File: src/rtl/enc_scheduler_pkg.sv
// Shared types and constants for the RS encoder channel scheduler.
package enc_scheduler_pkg;

  typedef enum logic [0:0] {
    SCH_IDL,
    SCH_XFR
  } sch_state_t;

  function automatic int mes_bea(input int rs_mes_len, input int enc_sym_num);
    return (rs_mes_len + enc_sym_num - 1) / enc_sym_num;
  endfunction

  localparam int ENC_MES_BEA = mes_bea(239, 4);

endpackage

File: src/rtl/enc_rr_arbiter.sv
// Combinational round-robin pick: first requester at or after ptr, modulo CH_NUM.
// ENC_SCH_PRIO_EN: channel 0 wins outright; the others rotate among themselves.
module enc_rr_arbiter
  import enc_scheduler_pkg::*;
#(
  parameter int CH_NUM = 4,
  localparam int CH_W = $clog2(CH_NUM)
) (
  input  logic [CH_NUM-1:0] req,
  input  logic [CH_W-1:0]   ptr,
  output logic              found,
  output logic [CH_W-1:0]   winner
);

  logic [CH_NUM-1:0] req_rr;
  logic [CH_W:0]     sum;

  always_comb begin
    req_rr = req;
`ifdef ENC_SCH_PRIO_EN
    req_rr[0] = 1'b0;
`endif
    found  = 1'b0;
    winner = '0;
    sum    = '0;
    for (int i = 0; i < CH_NUM; i++) begin
      sum = {1'b0, ptr} + (CH_W+1)'(i);
      if (sum >= (CH_W+1)'(CH_NUM)) sum = sum - (CH_W+1)'(CH_NUM);
      if (!found && req_rr[sum[CH_W-1:0]]) begin
        found  = 1'b1;
        winner = sum[CH_W-1:0];
      end
    end
`ifdef ENC_SCH_PRIO_EN
    if (req[0]) begin
      found  = 1'b1;
      winner = '0;
    end
`endif
  end

endmodule

File: src/rtl/enc_scheduler.sv
// Grants the shared RS encoder to one channel per whole message, re-arbitrating at codeword ends.
// ENC_SCH_PRIO_EN: channel 0 strict priority, rr_ptr only moves on grants to channels 1..CH_NUM-1.
module enc_scheduler
  import enc_scheduler_pkg::*;
#(
  parameter int CH_NUM      = 4,
  parameter int ENC_SYM_NUM = 4,
  parameter int RS_MES_LEN  = 239,
  parameter int SYM_WID     = 8,
  localparam int MES_BEA = mes_bea(RS_MES_LEN, ENC_SYM_NUM),
  localparam int CH_W    = $clog2(CH_NUM),
  localparam int CNT_W   = $clog2(MES_BEA),
  localparam int DAT_W   = ENC_SYM_NUM * SYM_WID
) (
  input  logic                           clk,
  input  logic                           rst,
  input  logic [CH_NUM-1:0]              ch_valid,
  input  logic [CH_NUM-1:0][DAT_W-1:0]   ch_data,
  output logic [CH_NUM-1:0]              ch_ready,
  input  logic                           enc_ready,
  output logic                           enc_valid,
  output logic [DAT_W-1:0]               enc_data,
  output logic                           enc_first,
  output logic                           enc_last,
  output logic [CH_W-1:0]                enc_ch,
  output logic                           sch_busy
);

  sch_state_t       state, state_nxt;
  logic [CH_W-1:0]  grant, grant_nxt;
  logic [CH_W-1:0]  rr_ptr, rr_ptr_nxt;
  logic [CNT_W-1:0] beat_cnt, beat_cnt_nxt;
  logic [CH_W-1:0]  grant_inc, rr_adv, arb_ptr, arb_winner;
  logic             arb_found;

  assign grant_inc = (grant == CH_W'(CH_NUM-1)) ? '0 : grant + 1'b1;
`ifdef ENC_SCH_PRIO_EN
  assign rr_adv = (grant == '0) ? rr_ptr : grant_inc;
`else
  assign rr_adv = grant_inc;
`endif
  // In XFER the only arbitration point is the last beat, which already uses the advanced pointer.
  assign arb_ptr = (state == SCH_XFR) ? rr_adv : rr_ptr;

  enc_rr_arbiter #(.CH_NUM(CH_NUM)) u_arb (
    .req    (ch_valid),
    .ptr    (arb_ptr),
    .found  (arb_found),
    .winner (arb_winner)
  );

  always_ff @(posedge clk) begin
    if (rst) begin
      state    <= SCH_IDL;
      grant    <= '0;
      rr_ptr   <= '0;
      beat_cnt <= '0;
    end else begin
      state    <= state_nxt;
      grant    <= grant_nxt;
      rr_ptr   <= rr_ptr_nxt;
      beat_cnt <= beat_cnt_nxt;
    end
  end

  always_comb begin
    state_nxt    = state;
    grant_nxt    = grant;
    rr_ptr_nxt   = rr_ptr;
    beat_cnt_nxt = beat_cnt;
    enc_valid    = 1'b0;
    enc_data     = '0;
    ch_ready     = '0;
    enc_ch       = '0;
    enc_first    = 1'b0;
    enc_last     = 1'b0;
    sch_busy     = (state == SCH_XFR);
    case (state)
      SCH_IDL: begin
        if (arb_found) begin
          state_nxt    = SCH_XFR;
          grant_nxt    = arb_winner;
          beat_cnt_nxt = '0;
        end
      end
      SCH_XFR: begin
        enc_valid       = ch_valid[grant];
        enc_data        = ch_data[grant];
        ch_ready[grant] = enc_ready;
        enc_ch          = grant;
        enc_first       = (beat_cnt == '0);
        enc_last        = (beat_cnt == CNT_W'(MES_BEA-1));
        if (enc_valid && enc_ready) begin
          if (enc_last) begin
            beat_cnt_nxt = '0;
            rr_ptr_nxt   = rr_adv;
            if (arb_found) grant_nxt = arb_winner;
            else           state_nxt = SCH_IDL;
          end else begin
            beat_cnt_nxt = beat_cnt + 1'b1;
          end
        end
      end
      default: state_nxt = SCH_IDL;
    endcase
  end

endmodule

File: config.mk
export PLATFORM = ihp-sg13g2
export DESIGN_NAME = enc_scheduler
export DESIGN_NICKNAME = d
export VERILOG_FILES = /design/src/rtl/enc_scheduler_pkg.sv /design/src/rtl/enc_rr_arbiter.sv /design/src/rtl/enc_scheduler.sv
export SDC_FILE = /design/constraint.sdc
export NUM_CORES = 1
export LEC_CHECK = 0
export ABC_AREA = 1
export ABC_CLOCK_PERIOD_IN_PS = 2600
export BUFFER_PORTS_ARGS = -buffer_cell sg13g2_buf_2
export CAP_MARGIN = 30
export CELL_PAD_IN_SITES_DETAIL_PLACEMENT = 1
export CELL_PAD_IN_SITES_GLOBAL_PLACEMENT = 1
export CORE_MARGIN = 24
export CORE_UTILIZATION = 29
export CTS_BUF_LIST = sg13g2_buf_8 sg13g2_buf_16
export CTS_CLUSTER_DIAMETER = 30
export DETAILED_ROUTE_END_ITERATION = 8
export PLACE_DENSITY_LB_ADDON = 0.1
export SYNTH_ARGS = -nofsm -noshare
export SYNTH_HDL_FRONTEND = slang
export SYNTH_HIERARCHICAL = 1
export SYNTH_SLANG_ARGS = --single-unit
File: constraint.sdc
create_clock -name clk -period 2.6 [get_ports clk]
set_clock_uncertainty 0.2 [all_clocks]
set_input_delay 0.26 -clock clk [delete_from_list [all_inputs] [get_ports clk]]
set_output_delay 0.26 -clock clk [all_outputs]
set_load 0.02 [all_outputs]
---- Word-level counts from Yosys, hierarchy flattened ----
Index checks and enable logic that the tools add are counted.
storage, ports and cells
  bits in registers ....................... 11
  input bits .............................. 135
  output and inout bits ................... 42
  word-level logic and storage cells ...... 88
operators by class
  add/subtract/negate cells ............... 9
  magnitude comparators ................... 10
  equality and inequality tests ........... 5
  muxes and demuxes ....................... 46
  bitwise logic cells ..................... 2
  reduce and logical (&&, ||, !) cells .... 12
operator list
  cell                                                                          number
  32-bit binary-select mux with 2-bit select                                    1
  32-bit 2-to-1 mux                                                             2
  2-bit 2-to-1 mux                                                              14
  6-bit 2-to-1 mux                                                              3
  1-bit 2-to-1 mux                                                              16
  2-bit by 3-bit less-than comparator with 1-bit output, second input constant  5
  6-bit one-hot mux with 2 select lines                                         1
  1-bit binary-select mux with 2-bit select                                     5
  3-bit >= comparator, second input constant                                    3
  2-bit by 1-bit subtractor with 2-bit output, second input constant            4
  2-bit by 2-bit adder with 3-bit output, second input constant                 2
  6-bit by 1-bit adder with 6-bit output, second input constant                 1
  6-bit == test, second input constant                                          1
  6-bit logical NOT                                                             1
  1-bit logical AND                                                             5
  4-bit bitwise AND                                                             1
  4-bit 2-to-1 mux                                                              1
  2-bit by 1-bit != test with 1-bit output, second input constant               2
  2-bit one-hot mux with 2 select lines                                         1
  2-bit AND reduction                                                           2
  2-bit by 1-bit adder with 3-bit output, second input constant                 1
  2-bit by 3-bit >= comparator with 1-bit output, second input constant         1
  1-bit logical NOT                                                             3
  3-bit AND reduction                                                           1
  7 further kinds                                                               7

---- Logic depth before layout (Yosys ltp) ----
Gate-level depths: netlist of the first run.
  depth in word-level cells ............... 21
  depth in mapped cells ................... 16

---- Hierarchy ----
The synthesis of the first run kept the hierarchy.
by module, submodules not included
  module          instances  cells each  area an instance (µm²)  sequential area each (µm²)
  enc_scheduler   1          229         2,574.0                 538.9
  enc_rr_arbiter  1          51          495.3                   0.0

---- Worst setup path after synthesis of the first run ----
Ideal clock, no wire load.
  path kind ............................... register to register
  start point ............................. register state, in the netlist sch_busy
  end point ............................... register beat_cnt[3]
  arrival time ............................ 1.559 ns
  data required time ...................... 2.279 ns
  path slack .............................. 0.720 ns
  cell stages (with the launch flop) ...... 15
  path buffers ............................ 2
  period minus slack after synthesis ...... 1.880 ns
  cells stage by stage .................... dfrbpq_1 > inv_1 > buf_1 > a21oi_1 > buf_16 > inv_8 > nand2_2 > nand2_2 > nor2_2 > nand2b_1 > nand2_1 > nand2_2 > o21ai_1 > nand2_1 > nor2_1
on the way
  longest elaborated chain between the ends .. 17
  elaborated cells between the ends (all ways) .. 39
  those cells by class .................... add/sub: 7; order compare: 4; eq/ne: 2; mux: 18; bitwise: 1; reduce/logical: 7
RTL lines
  element                                                                          line                  RTL
  start: declaration                                                               enc_scheduler.sv:29   sch_state_t state, state_nxt;
  start signal: assignment                                                         enc_scheduler.sv:59   state <= state_nxt;
  2-bit 2-to-1 mux *                                                               enc_scheduler.sv:43   assign arb_ptr = (state == SCH_XFR) ? rr_adv : rr_ptr;
  via arb_ptr[0]                                                                   enc_scheduler.sv:33   logic [CH_W-1:0] grant_inc, rr_adv, arb_ptr, arb_winner;
  branches (longest 13 deep; another with 2-bit by 1-bit adder with 3-bit output)  n/a
  1-bit 2-to-1 mux *                                                               enc_rr_arbiter.sv:29  if (!found && req_rr[sum[CH_W-1:0]]) begin
  via arb_found                                                                    enc_scheduler.sv:34   logic arb_found;
  2-bit != test (no source line) *                                                 n/a
  2-bit AND reduction (no source line) *                                           n/a
  end signal: assignment                                                           enc_scheduler.sv:62   beat_cnt <= beat_cnt_nxt;
  end: declaration                                                                 enc_scheduler.sv:32   logic [CNT_W-1:0] beat_cnt, beat_cnt_nxt;
Mark *: on every way through the listed nets, which the timed path passes. The select of a mux whose other input is x is not followed.
A chain may end at the register's enable or synchronous reset.

---- Worst setup path in the final report of the first run ----
Same ends and word-level chain as after synthesis.

==> metrics.yaml, run 1 <==
diodes: 0
rr_worst_depth: 12
layout-drive-gt1-share_pct: 45.7
cts_max_level: 1
cts-buffers-inserted: 3
cp.depth: 12
hp-class: "flip-flop to flip-flop"
crit_path_frequent_cell: "nand2_1"
synth_top_cell_area_share_pct: 23.0
finalPower_uw: 803
syn_area_sq_um: 3070
core-area_sq_um: 10100
rsz0062_at_grt: "false"
grt_pass1_vias: 2767
dieWidth_um: 151
dr.pass1.iters: 4
max_freq_mhz: 472
worst_pin_slew_ns: 0.451
critPathCaptureType: "flip-flop"
wirelength_metal2_um: 7220
vias_per_cell: 5.58
period_share_pct: 81.4
yosysUniqueCellTypes: 30
syn_to_final_growth_pct: 56.9
final.min_clock_period_ns: 2.12
initial_core_util_pct: 30.4
dr_total_vias: 2662
placed_cells: 473
nets: 613
ctsResizeCount: 0
cts_root_buf: "buf_8"
num_rows: 26
die_area_sq_um: 22800
crit_required_ns: 2.41
dp_slack_ns: 0.493
outcome: "finished clean"
syn_avg_cell_area_sq_um: 11.0
groute.usage.overall_pct: 8.50
cts_setup_buffers: 0
drv_fanout: 0
arrival_ns: 1.92
drc_errors: 0
critPathSlowestCell: "a21oi_1"
synth.ff_latch_count: 11
die_y_um: 151
fin_ws_ns: 0.483
crit_fanout: 8
critPathTopFamily: "simple AND/OR/NAND/NOR gates"
top_layer: "Metal4"
dpl-instance-area_sq_um: 4740
max_stage_delay_ns: 0.39
grt_antenna_before_repair: 0
p_leak_uw: 0.302
final_max_slew_viol_count: 0
max-clock-path-buffers: 2
globalRoute.totalOverflow: 0
taps: 0
postSynthCellCount: 280
worst_slew_margin_rel_pct: 82.0
setup_viol: 0
path_class: "flip-flop to flip-flop"
setup_tns_ns: 0
yosysSeqAreaShare_pct: 17.6
path_clk_slew_ns: 0.03
hpwlAfterDp_um: 13600
insertion_delay_ns: 0.13
crit_buf_inv: 2
fin_area_sq_um: 4820
crit_path_cell_trace: "buf_1 -> inv_1 -> a21oi_1 -> nand2_1 -> nand2_1 -> nand2_1 -> nand2b_1 -> nand2_1 -> nand2_2 -> o21ai_1 -> nand2_1 -> nor2_1"
drtIter0Drc: 184
avgRoutedWirePerCell_um: 31.6
min_path_cells: 2
grt_pass1_wl_um: 21200
io_pins: 177
clkSinkCount: 11
synth.top_cells.by_area: "a22oi_1, dfrbpq_1, a21oi_1"
hold_violations: 0
portBuffers: 176
fin_cells: 477
wl_metal3_um: 7570
wl_metal4_um: 292
synth_top_cell_by_area: "a22oi_1"
cts_tree: "done"
cts_hold_buf: 0
grt_max_degree: 9
ir_drop_v: 0.00151
globalplace.congestion: 0.639
powerDensity_nw_per_um2: 167
crit_path_start_kind: "flip-flop"
antenna_left: 0
ys_warn_count: 4
wl_um: 15100
maxCapViolations: 0
cell type report:
| type | instances | area [sq um] |
|---|---|---|
| Multi-Input combinational cell | 226 | 2190 |
| Fill cell | 839 | 5280 |
| Tie cell | 11 | 79.8 |
| Clock buffer | 3 | 70.8 |
| Clock inverter | 1 | 5.44 |
| Inverter | 25 | 161 |
| Timing Repair Buffer | 200 | 1770 |
| Sequential cell | 11 | 539 |
state kept, by name, summed over array words and instances, names as in the netlist:
signal	cells
grant	2
rr_ptr	2
sch_busy	1
beat_cnt	6
placed cells by master, fill, tap and decap left out, drive strengths merged, types with 3 or more instances in the layout:
cell / count
nor2: 24
nor2b: 5
nor3: 3
dfrbpq: 11
buf: 203
inv: 26
a22oi: 65
a21oi: 46
nand2: 54
nand2b: 5
o21ai: 5
tiehi: 11
nand3: 11
path summary, 6_finish.rpt:
check                                  end  slack, ns                      from
setup reg to reg  beat_cnt[3]$_SDFFE_PP0P_       0.48       sch_busy$_SDFF_PP0_
setup / recovery  beat_cnt[3]$_SDFFE_PP0P_       0.48       sch_busy$_SDFF_PP0_
hold / removal    beat_cnt[3]$_SDFFE_PP0P_       0.10  beat_cnt[3]$_SDFFE_PP0P_
hold reg to reg   beat_cnt[3]$_SDFFE_PP0P_       0.10  beat_cnt[3]$_SDFFE_PP0P_
worst register-to-register path, stage by stage (launching register included):
cell      delay, ns
dfrbpq_1       0.20
buf_1          0.14
inv_1          0.13
a21oi_1        0.39
nand2_1        0.13
nand2_1        0.09
nand2_1        0.10
nand2b_1       0.18
nand2_1        0.14
nand2_2        0.13
o21ai_1        0.06
nand2_1        0.06
nor2_1         0.05
Yosys cell counts:
master and instances:
or2_1 1, nand2_2 19, a21oi_2 1, buf_16 1, xnor2_1 2, a21oi_1 45
nor2_1 14, inv_1 21, a22oi_1 65, nand3b_1 2, nand2_1 35, inv_4 2
nor3_1 1, o21ai_1 5, xor2_1 1, nand4_1 1, nor4_1 1, buf_1 10
inv_2 1, nand3_1 11, buf_2 6, nand2b_1 4, nor2b_2 2, inv_8 1
nor2b_1 3, nor2_2 10, dfrbpq_1 11, tiehi 1, nor3_2 2, nand2b_2 1
where the power goes:
group	switching [uW]	internal, uW	total (uW)
registers	8.92	237	246
logic	250	176	427
clock network	43.9	86.2	130
total	303	500	803
per-stage QoR:
| stage | utilization [%] | hold WS (ns) |
|---|---|---|
| 6_report | 47.7 | 0.105 |
| 5_1_grt | 47.7 | 0.128 |
| 4_1_cts | 47.7 | 0.104 |
| 3_5_place_dp | 47.0 | 0.0959 |
| 3_3_place_gp | 47.0 | 0.0938 |
| 2_1_floorplan | - | 0.0738 |
kinds of logic after synthesis:
kind of cell | share of synthesized area, %
AOI/OAI and AO/OA | 38.2
xor gates and xnor gates | 1.42
buffers and inverters | 10.9
DFF | 17.6
other | 0.236
and+or+nand+nor | 31.7
metal layers:
metal | global-route usage [%] | vias to the layer above
Metal1 | - | 1400
Metal2 | 20.3 | 1212
Metal3 | 14.3 | 50
Metal4 | 0 | 0
Metal5 | 0 | -
(Power assumes the default switching activity.)
==> inputs of run 2 (changes only) <==
--- a/config.mk
+++ b/config.mk
@@ -6,13 +6,13 @@
 export NUM_CORES = 1
 export LEC_CHECK = 0
 export ABC_AREA = 1
-export ABC_CLOCK_PERIOD_IN_PS = 2600
+export ABC_CLOCK_PERIOD_IN_PS = 2100
 export BUFFER_PORTS_ARGS = -buffer_cell sg13g2_buf_2
 export CAP_MARGIN = 30
 export CELL_PAD_IN_SITES_DETAIL_PLACEMENT = 1
 export CELL_PAD_IN_SITES_GLOBAL_PLACEMENT = 1
 export CORE_MARGIN = 24
-export CORE_UTILIZATION = 29
+export CORE_UTILIZATION = 27
 export CTS_BUF_LIST = sg13g2_buf_8 sg13g2_buf_16
 export CTS_CLUSTER_DIAMETER = 30
 export DETAILED_ROUTE_END_ITERATION = 8
==> constraint.sdc (replaced) <==
create_clock -name clk -period 2.1 [get_ports clk]
set_clock_uncertainty 0.2 [all_clocks]
set_input_delay 0.21 -clock clk [delete_from_list [all_inputs] [get_ports clk]]
set_output_delay 0.21 -clock clk [all_outputs]
set_load 0.02 [all_outputs]
==> run 2 against run 1 <==
Fmax grew 12%. Worst setup slack got worse by 0.28 ns. Flip-flop and latch count unchanged. Utilization is 3.2 points lower. Largest cell class unchanged. Largest power group unchanged. Highest routed layer unchanged.
==> metrics.yaml, run 2 (synthesis gave the netlist of run 1 again) <==
avgRoutedWirePerCell_um: 30.9  # was 31.6 um
initial_core_util_pct: 28.2  # was 30.4%
cts_root_buf: "buf_8"  # unchanged
setup_viol: 0  # unchanged
crit_fanout: 7  # was 8
cts_setup_buffers: 0  # unchanged
final.min_clock_period_ns: 1.90  # was 2.12 ns
top_regs: "beat_cnt (6), grant (2), rr_ptr (2)"  # unchanged
crit_path_start_kind: "flip-flop"  # unchanged
groute.usage.overall_pct: 7.86  # was 8.50%
globalplace.congestion: 0.658  # was 0.639
maxCapViolations: 0  # unchanged
nets: 616  # was 613
hold_violations: 0  # unchanged
hp-class: "input pin to flip-flop"  # was flip-flop to flip-flop
crit_required_ns: 1.91  # was 2.41 ns
final_common_cell: "buf_2"  # unchanged
dieWidth_um: 155  # was 151 um
wl_um: 14800  # was 15100 um
diodes: 0  # unchanged
critPathCaptureType: "flip-flop"  # unchanged
powerDensity_nw_per_um2: 206  # was 167 nW/um^2
syn_to_final_growth_pct: 57.7  # was 56.9%
clkSinkCount: 11  # unchanged
max-clock-path-buffers: 2  # unchanged
grt_antenna_before_repair: 0  # unchanged
cts_hold_buf: 0  # unchanged
die_area_sq_um: 23900  # was 22800 sq um
max_stage_delay_ns: 0.29  # was 0.39 ns
period_share_pct: 90.3  # was 81.4%
globalRoute.totalOverflow: 0  # unchanged
layout-drive-gt1-share_pct: 45.8  # was 45.7%
worst_pin_slew_ns: 0.267  # was 0.451 ns
final_max_slew_viol_count: 0  # unchanged
setup_tns_ns: 0  # unchanged
cts-buffers-inserted: 3  # unchanged
taps: 0  # unchanged
drv_fanout: 0  # unchanged
dr_total_vias: 2661  # was 2662
crit_path_cell_trace: "nand2_1 -> inv_1 -> a21oi_1 -> buf_2 -> inv_8 -> nand2_1 -> nand2_1 -> nand2_1 -> nand2b_1 -> nand2_1 -> nand2_2 -> o21ai_1 -> nand2_1 -> nor2_1"  # was buf_1 -> inv_1 -> a21oi_1 -> nand2_1 -> nand2_1 -> nand2_1 -> nand2b_1 -> nand2_1 -> nand2_2 -> o21ai_1 -> nand2_1 -> nor2_1
path_class: "flip-flop to flip-flop"  # unchanged
critPathSlowestCell: "dfrbpq_1"  # was a21oi_1
portBuffers: 176  # unchanged
insertion_delay_ns: 0.13  # about the same
crit_path_frequent_cell: "nand2_1"  # unchanged
die_y_um: 155  # was 151 um
largest_register: "beat_cnt"  # unchanged
antenna_left: 0  # unchanged
dr.pass1.iters: 4  # unchanged
outcome: "finished clean"  # unchanged
arrival_ns: 1.70  # was 1.92 ns
cts_tree: "done"  # unchanged
finalPower_uw: 998  # was 803 uW
mostFrequentLayoutCells: "buf_2, a22oi_1, a21oi_1, nand2_1, buf_1"  # unchanged
cts_max_level: 1  # unchanged
placed_cells: 476  # was 473
io_pins: 177  # unchanged
path_clk_slew_ns: 0.03  # about the same
grt_max_degree: 9  # unchanged
fin_cells: 480  # was 477
rsz0062_at_grt: "false"  # unchanged
drc_errors: 0  # unchanged
grt_pass1_wl_um: 20700  # was 21200 um
p_leak_uw: 0.352  # was 0.302 uW
ir_drop_v: 0.00230  # was 0.00151 V
num_rows: 27  # was 26
grt_pass1_vias: 2725  # was 2767
hpwlAfterDp_um: 13300  # was 13600 um
core-area_sq_um: 10900  # was 10100 sq um
drtIter0Drc: 107  # was 184
vias_per_cell: 5.54  # was 5.58
max_freq_mhz: 527  # was 472 MHz
largest_reg_flops: 6  # unchanged
worst_slew_margin_rel_pct: 89.3  # was 82.0%
-- run 2: stage by stage --
stage / utilization (%) / cell area (sq um) / setup slack, ns / hold WS, ns
6_report: 44.5 / 4840 / 0.203 / 0.0649
5_1_grt: 44.5 / 4840 / 0.00463 / 0.0626
4_1_cts: 44.5 / 4840 / 0.142 / 0.0599
3_5_place_dp: 43.8 / 4770 / 0.151 / 0.104
3_3_place_gp: 43.8 / 4770 / 0.243 / 0.0914
2_1_floorplan: - / 3140 / 0.220 / 0.0627
-- run 2: path summary, 6_finish.rpt --
check / from / end / slack [ns] / depth (start not counted)
worst max-delay path: grant[0]$_SDFFE_PP0P_ / beat_cnt[3]$_SDFFE_PP0P_ / 0.20 / 14
worst min-delay path: rst / rr_ptr[1]$_SDFFE_PP0P_ / 0.06 / 2
worst max register to register: grant[0]$_SDFFE_PP0P_ / beat_cnt[3]$_SDFFE_PP0P_ / 0.20 / 14
worst min register to register: rr_ptr[0]$_SDFFE_PP0P_ / rr_ptr[0]$_SDFFE_PP0P_ / 0.11 / 2
-- run 2: power by group --
group / switching [uW] / internal [uW] / total (uW)
sequential: 10.2 / 294 / 304
clock: 55.5 / 107 / 163
combinational: 311 / 220 / 532
total: 377 / 621 / 998
-- run 2: what timing repair did --
action                                 CTS  global route
gates resized for setup                  0             1
setup endpoints to repair                0             3
endpoints found under the hold margin    0             0
-- run 2: worst max-delay path: cells and delay by family (launching register included) --
kind | cells | cell delay [ns]
flip-flops | 1 | 0.29
AO/OA/AOI/OAI | 2 | 0.12
buffers and inverters | 3 | 0.24
AND/OR/NAND/NOR | 9 | 0.92
-- run 2: layer usage --
layer	track usage (%)	wire length, um	vias to the layer above
Metal1	-	-	1404
Metal2	18.7	7280	1221
Metal3	13.3	7250	36
Metal4	0	284	0
Metal5	0	0	-
-- run 2: layout make-up --
class,count,area (sq um)
Fill cell,897,6030
Multi-Input combinational cell,226,2190
Timing Repair Buffer,203,1800
Sequential cell,11,539
Inverter,25,161
Tie cell,11,79.8
Clock buffer,3,70.8
Clock inverter,1,5.44
